<file path="config.mk">
export PLATFORM = ihp-sg13g2
export DESIGN_NAME = sample_capture
export DESIGN_NICKNAME = d
export VERILOG_FILES = /design/src/rtl/sample_capture.sv
export SDC_FILE = /design/constraint.sdc
export NUM_CORES = 2
export LEC_CHECK = 0
export BUFFER_PORTS_ARGS = -buffer_cell sg13g2_buf_2
export CAP_MARGIN = 10
export CORE_MARGIN = 20
export CORE_UTILIZATION = 60
export DETAILED_ROUTE_END_ITERATION = 8
export PLACE_DENSITY = 0.88
export SLEW_MARGIN = 10
export SYNTH_ARGS = -nofsm -noshare
export SYNTH_HDL_FRONTEND = slang
export SYNTH_SLANG_ARGS = --single-unit
</file>
<file path="constraint.sdc">
create_clock -name Fg_CLK -period 5 [get_ports Fg_CLK]
set_clock_uncertainty 0.15 [all_clocks]
set_input_delay 1 -clock Fg_CLK [delete_from_list [all_inputs] [get_ports Fg_CLK]]
set_output_delay 1 -clock Fg_CLK [all_outputs]
set_load 0.02 [all_outputs]
</file>
<file path="src/rtl/sample_capture.sv">
// sample_capture: consumer end of the sampling_control handshake.
// Captures the DDS sample stream into an on-chip buffer with optional
// decimation, reports Ready/Busy back to the controller, and offers a
// synchronous random-access readback port.
module sample_capture #(
  parameter int DATA_WIDTH  = 12,
  parameter int ADDR_WIDTH  = 8,
  parameter int DECIM_WIDTH = 8
) (
  input  logic                   Fg_CLK,
  input  logic                   RESETn,
  input  logic                   Enable,
  input  logic                   Mode,
  input  logic [DATA_WIDTH-1:0]  Sample_i,
  input  logic                   Sample_valid_i,
  input  logic [DECIM_WIDTH-1:0] Decim_i,
  input  logic [ADDR_WIDTH-1:0]  Rd_addr_i,
  output logic [DATA_WIDTH-1:0]  Rd_data_o,
  output logic                   Ready,
  output logic                   Busy_o,
  output logic [ADDR_WIDTH-1:0]  Wr_ptr_o,
  output logic [ADDR_WIDTH:0]    Count_o
);

  localparam int DEPTH = 1 << ADDR_WIDTH;
  localparam logic [ADDR_WIDTH:0] FULL_COUNT = (ADDR_WIDTH + 1)'(DEPTH);

  typedef enum logic [1:0] {
    ST_IDLE,
    ST_CAPTURE,
    ST_DONE
  } state_t;

  state_t                 r_state;
  logic                   r_mode;
  logic [DECIM_WIDTH-1:0] r_decim;
  logic [DECIM_WIDTH-1:0] r_decim_cnt;
  logic [DATA_WIDTH-1:0]  r_mem [DEPTH];

  // A valid sample is kept only when the decimation phase has reached the
  // setting latched at capture start; live Mode/Decim_i are never used here.
  logic                   w_take;
  logic                   w_wr_en;
  logic [ADDR_WIDTH:0]    w_count_inc;
  logic                   w_fill_done;
  logic                   w_exit;

  assign w_take      = Sample_valid_i && (r_decim_cnt == r_decim);
  assign w_wr_en     = (r_state == ST_CAPTURE) && w_take;
  assign w_count_inc = (Count_o == FULL_COUNT) ? Count_o : Count_o + 1'b1;
  assign w_fill_done = !r_mode && w_wr_en && (w_count_inc == FULL_COUNT);
  assign w_exit      = !Enable || w_fill_done;

  // Capture control FSM; every handshake and status output is registered here.
  always_ff @(posedge Fg_CLK or negedge RESETn) begin
    if (!RESETn) begin
      r_state     <= ST_IDLE;
      r_mode      <= 1'b0;
      r_decim     <= '0;
      r_decim_cnt <= '0;
      Ready       <= 1'b0;
      Busy_o      <= 1'b0;
      Wr_ptr_o    <= '0;
      Count_o     <= '0;
    end else begin
      case (r_state)
        ST_IDLE: begin
          if (Enable) begin
            r_mode      <= Mode;
            r_decim     <= Decim_i;
            r_decim_cnt <= '0;
            Wr_ptr_o    <= '0;
            Count_o     <= '0;
            Ready       <= 1'b0;
            Busy_o      <= 1'b1;
            r_state     <= ST_CAPTURE;
          end else begin
            Ready  <= 1'b1;
            Busy_o <= 1'b0;
          end
        end

        ST_CAPTURE: begin
          if (Sample_valid_i) begin
            if (w_take) begin
              Wr_ptr_o    <= Wr_ptr_o + 1'b1;
              Count_o     <= w_count_inc;
              r_decim_cnt <= '0;
            end else begin
              r_decim_cnt <= r_decim_cnt + 1'b1;
            end
          end
          if (w_exit) begin
            Ready   <= 1'b1;
            Busy_o  <= 1'b0;
            r_state <= ST_DONE;
          end
        end

        ST_DONE: begin
          Ready  <= 1'b1;
          Busy_o <= 1'b0;
          if (!Enable) begin
            r_state <= ST_IDLE;
          end
        end

        default: begin
          Ready   <= 1'b0;
          Busy_o  <= 1'b0;
          r_state <= ST_IDLE;
        end
      endcase
    end
  end

  // Sample buffer write port; contents deliberately survive reset.
  always_ff @(posedge Fg_CLK) begin
    if (w_wr_en) begin
      r_mem[Wr_ptr_o] <= Sample_i;
    end
  end

  // Registered readback; a same-edge write to this address returns old data.
  always_ff @(posedge Fg_CLK or negedge RESETn) begin
    if (!RESETn) begin
      Rd_data_o <= '0;
    end else begin
      Rd_data_o <= r_mem[Rd_addr_i];
    end
  end

endmodule

</file>
-- Word-level counts from Yosys, hierarchy flattened
Memories as Yosys holds them, arrays and structs flattened. A register that Yosys moved wholly into a read port is not among the register bits.
Cells that the tools add are included.
- add/sub/neg operators: 3
- equality and inequality tests: 10
- mux-type cells: 24
- reductions and logical operators: 14
- operator list (operator ; number):
    $mux 8 ; 5
    $mux 9 ; 4
    $pmux 8 s2 ; 2
    $eq 9x9->1 const B ; 2
    $pmux 9 s2 ; 1
    $add 8x1->8 const B ; 2
    $ne 2x2->1 const B ; 5
    $add 9x1->9 const B ; 1
    $eq 8x8->1 ; 1
    $mux 1 ; 6
    $mux 2 ; 3
    $pmux 2 s3 ; 1
    $reduce_and 3->1 ; 2
    $logic_and 1x1->1 ; 4
    $reduce_and 4->1 ; 1
    $logic_not 1->1 ; 3
    $pmux 1 s3 ; 1
    $eq 2x1->1 const B ; 1
    $eq 2x2->1 const B ; 1
    $logic_not 2->1 ; 1
    $pmux 1 s2 ; 1
    $reduce_and 2->1 ; 1
    $reduce_bool 2->1 ; 1
    $logic_or 1x1->1 ; 1
- bits in registers: 38
- RAM bits: 3072
- bits of input ports: 33
- output and inout port bits: 31
- logic and storage cells: 60
- memories kept: 1
- memory list (memory ; depth ; bits a word ; read ports ; clocked after memory_dff ; wr ports ; line ; source):
    r_mem ; 256 ; 12 ; 1 ; 1 ; 1 ; 38 ; logic [DATA_WIDTH-1:0] r_mem [DEPTH];

-- Longest topological paths before layout
- depth after elaboration: 8
- gate-level depth with buffers: 14
- gate-level depth less buffers: 7

-- Worst setup path before layout
OpenSTA, ideal clock, no wires.
- path type: input to register
- from: input port Rd_addr_i[2]
- to: register Rd_data_o[3] (read register of r_mem)
- setup time: 0.122 ns
- arrival: 2.359 ns
- required time: 4.728 ns
- setup slack: 2.369 ns
- stages on the path: 9
- path buffers: 4
- cells stage by stage: buf_2 buf_4 buf_4 buf_2 mux4_1 mux4_1 mux4_1 a22oi_1 o21ai_1
- RTL lines (what ; line ; source):
    start: declaration ; 17 ; input logic [ADDR_WIDTH-1:0] Rd_addr_i,
    end: declaration ; 18 ; output logic [DATA_WIDTH-1:0] Rd_data_o,

==> results_dict.tcl <==
set metrics [dict create \
    ys_top_cells_by_count "mux2_1, dfrbpq_1, mux4_1" \
    critPathLaunchType "input pin" \
    worstHoldPathCells 1 \
    ios 64 \
    setup_viol 0 \
    synthesis.area_mm2 0.266 \
    n_tap_cell 0 \
    avgRoutedWirePerCell_um 44.7 \
    path_common_cell "buf_1" \
    worst_ep_arrival_time_ns 4.04 \
    drv_fanout 2 \
    cts_buffers 472 \
    grt_start_max_net_pins 17 \
    clock_path_buffers 4 \
    fmax_ghz 0.260 \
    crit_slowest_cell "a221oi_1" \
    min_to "r_mem[70][0]" \
    synth_top_area_share_pct 57.4 \
    dp_cells 12600 \
    core_area_mm2 0.440 \
    overflow 0 \
    relSlewSlack_pct 33.9 \
    postCtsResizedCells 0 \
    ant_nets 0 \
    routabilityCongestion 0.513 \
    drt_iter0_markers 6399 \
    path_max_fanout 8 \
    cts_setup_buffers 0 \
    num_vias 90100 \
    multi_input_area_mm2 0.101 \
    tightest_slew_ns 1.66 \
    first_pass_iters 5 \
    cp_cell_sequence "buf_2 -> buf_1 -> buf_2 -> buf_1 -> buf_1 -> buf_1 -> mux4_1 -> nand2_1 -> o21ai_1 -> a221oi_1 -> a221oi_1 -> nand3_1 -> o21ai_1" \
    cts_tree "built" \
    numPortBuffers 63 \
    seqCellArea_mm2 0.153 \
    synth_cell_type_count 37 \
    slew_violations 0 \
    drv_cap 0 \
    critPathRequiredTime_ns 5.20 \
    routed_wl_um 586000 \
    die_y_um 706 \
    dpl.hpwl_um 434000 \
    antenna_found_initial 6 \
    hold_viol 0 \
    status "complete, but fails checks" \
    powerDensity_mw_per_mm2 189 \
    die_area_mm2 0.499 \
    cp_slowest_stage_delay_ns 0.39 \
    violations "fanout limit" \
    worstRegToRegCells 7 \
    yosysTopAreaCell "dfrbpq_1" \
    rsz0062_at_grt "no" \
    start_util_pct 60.5 \
    grt_usage_pct 14.6 \
    insertion_delay_ns 0.49 \
    ctsHoldBuffers 0 \
    synth.area.top_cells "dfrbpq_1, mux2_1, mux4_1, buf_8, buf_1" \
    final_cells 13100 \
    total_power_w 0.0583 \
    syn_inst 9228 \
    synth-seq-cells 3122 \
    n_fill_cell 16300 \
    ys.flop_type "dfrbpq_1" \
    yosysMostFrequentCell "mux2_1" \
    crit_type "input pin to flip-flop" \
    yosys_warnings 1 \
    synth_area_per_cell_um2 28.9 \
    grt_pass1_vias 94200 \
    h-tree-depth 6 \
    cp_top_family "buffers and inverters" \
    fin_crit_sh_pct 76.9 \
    cts.sinks 3122 \
    worst-path-buf-inv 6 \
    hp-start "r_mem[70][0]" \
    fin_crit_ns 3.84 \
    grt_first_pass_wirelength_um 838000 \
    area_delta_synth_final_pct 15.8 \
    yosysSeqAreaShare_pct 57.4 \
    drive_gt1_share_pct 7.04 \
    irDropWorstVdd_v 0.00786 \
    regToRegEndpoint "r_mem[60][0]" \
    min_path_type "flip-flop to flip-flop" \
    p_leak_nw 10700 \
    end_kind "flip-flop" \
    r2r_slack_ns 1.51 \
    die_w_um 706 \
    drc 0 \
    rows 175 \
    nets 13100 \
    cts_root_buffer "buf_16" \
    detail_route.vias_per_cell 6.88 \
    finalSetupTns_ns 0 \
    path_clk_slew_ns 0.02 \
    r2r_start "Wr_ptr_o[2]" \
]
## layer usage
layer | up-vias | GRT usage (%) | routed length, µm | share of wire, %
Metal1 | 42100 | - | - | -
Metal2 | 44300 | 35.3 | 296000 | 51
Metal3 | 3527 | 22.9 | 254000 | 43
Metal4 | 121 | 1.27 | 34300 | 5.9
Metal5 | - | 0.0575 | 1580 | 0.27
## report_power, final
group | total, W | internal (W) | switching [W]
Sequential | 0.0340 | 0.0340 | 0.0000572
Clock | 0.0219 | 0.0144 | 0.00754
Combinational | 0.00238 | 0.000978 | 0.00140
## final cells by class
type | instances | area share, %
diodes | 3 | 0.00529
flip-flops and latches | 3122 | 49.6
tie cells | 3072 | 7.23
repair buffers | 1332 | 3.27
inverters | 20 | 0.0353
clock buffers | 494 | 7.26
multi-input cells | 5061 | 32.6
## metrics by stage
step                utilization (%)  instance area, µm²  hold slack, ns  worst slack (ns)
finish                         70.1              309000           0.164              1.16
floorplan                         -              289000           0.147              2.37
detailed placement             65.0              286000           0.159             0.706
global route                   70.1              309000           0.170              1.24
global placement               65.0              286000           0.157             0.740
CTS                            70.1              309000           0.166              1.41
## how the worst max path moves through the flow
stage	start	cells past startpoint	to	slack [ns]
2_1_floorplan	Rd_addr_i[2]	9	Rd_data_o[3]	2.37
3_3_place_gp	Rd_addr_i[0]	11	Rd_data_o[2]	0.74
3_5_place_dp	Rd_addr_i[0]	11	Rd_data_o[2]	0.71
4_1_cts	Rd_addr_i[0]	11	Rd_data_o[2]	1.41
5_1_grt	Rd_addr_i[0]	13	Rd_data_o[7]	1.24
6_report	Rd_addr_i[0]	13	Rd_data_o[7]	1.16
## layout by cell type, fill, tap and decap left out, types with 2 or more instances in the layout
cell,count
nand3_1,60
or3_1,6
or4_1,3
nor2_1,89
nor4_1,12
and4_1,2
mux4_1,868
buf_2,142
tiehi,3072
inv_1,20
buf_16,494
xor2_1,5
or2_1,11
nand3b_1,5
nand4_1,23
buf_1,1173
xnor2_1,15
a22oi_1,66
buf_4,12
dfrbpq_1,3122
nand2_1,115
o21ai_1,104
nor3_2,9
a221oi_1,33
nor4_2,5
nand2b_1,78
buf_8,5
and2_1,22
nor2_2,60
a21oi_1,51
nor2b_1,17
antennanp,3
nand2_2,194
a21o_1,10
mux2_1,3169
nor3_1,27
## cell families after synthesis
family	after synthesis	synth area share, %
mux	4037	34.0
compound gates	264	1.02
buf+inv	1044	4.80
xor+xnor	20	0.109
flops	3122	57.4
simple gates	740	2.65
other cells	1	0.00272
## registers in the layout, indices dropped and copies added, names as in the netlist
name,count
Ready,1
r_decim_cnt,8
Busy_o,1
Wr_ptr_o,8
r_mode,1
r_mem,3072
r_decim,8
Rd_data_o,12
Count_o,9
r_state,2
No activity file was read; power rests on OpenSTA's default activity.
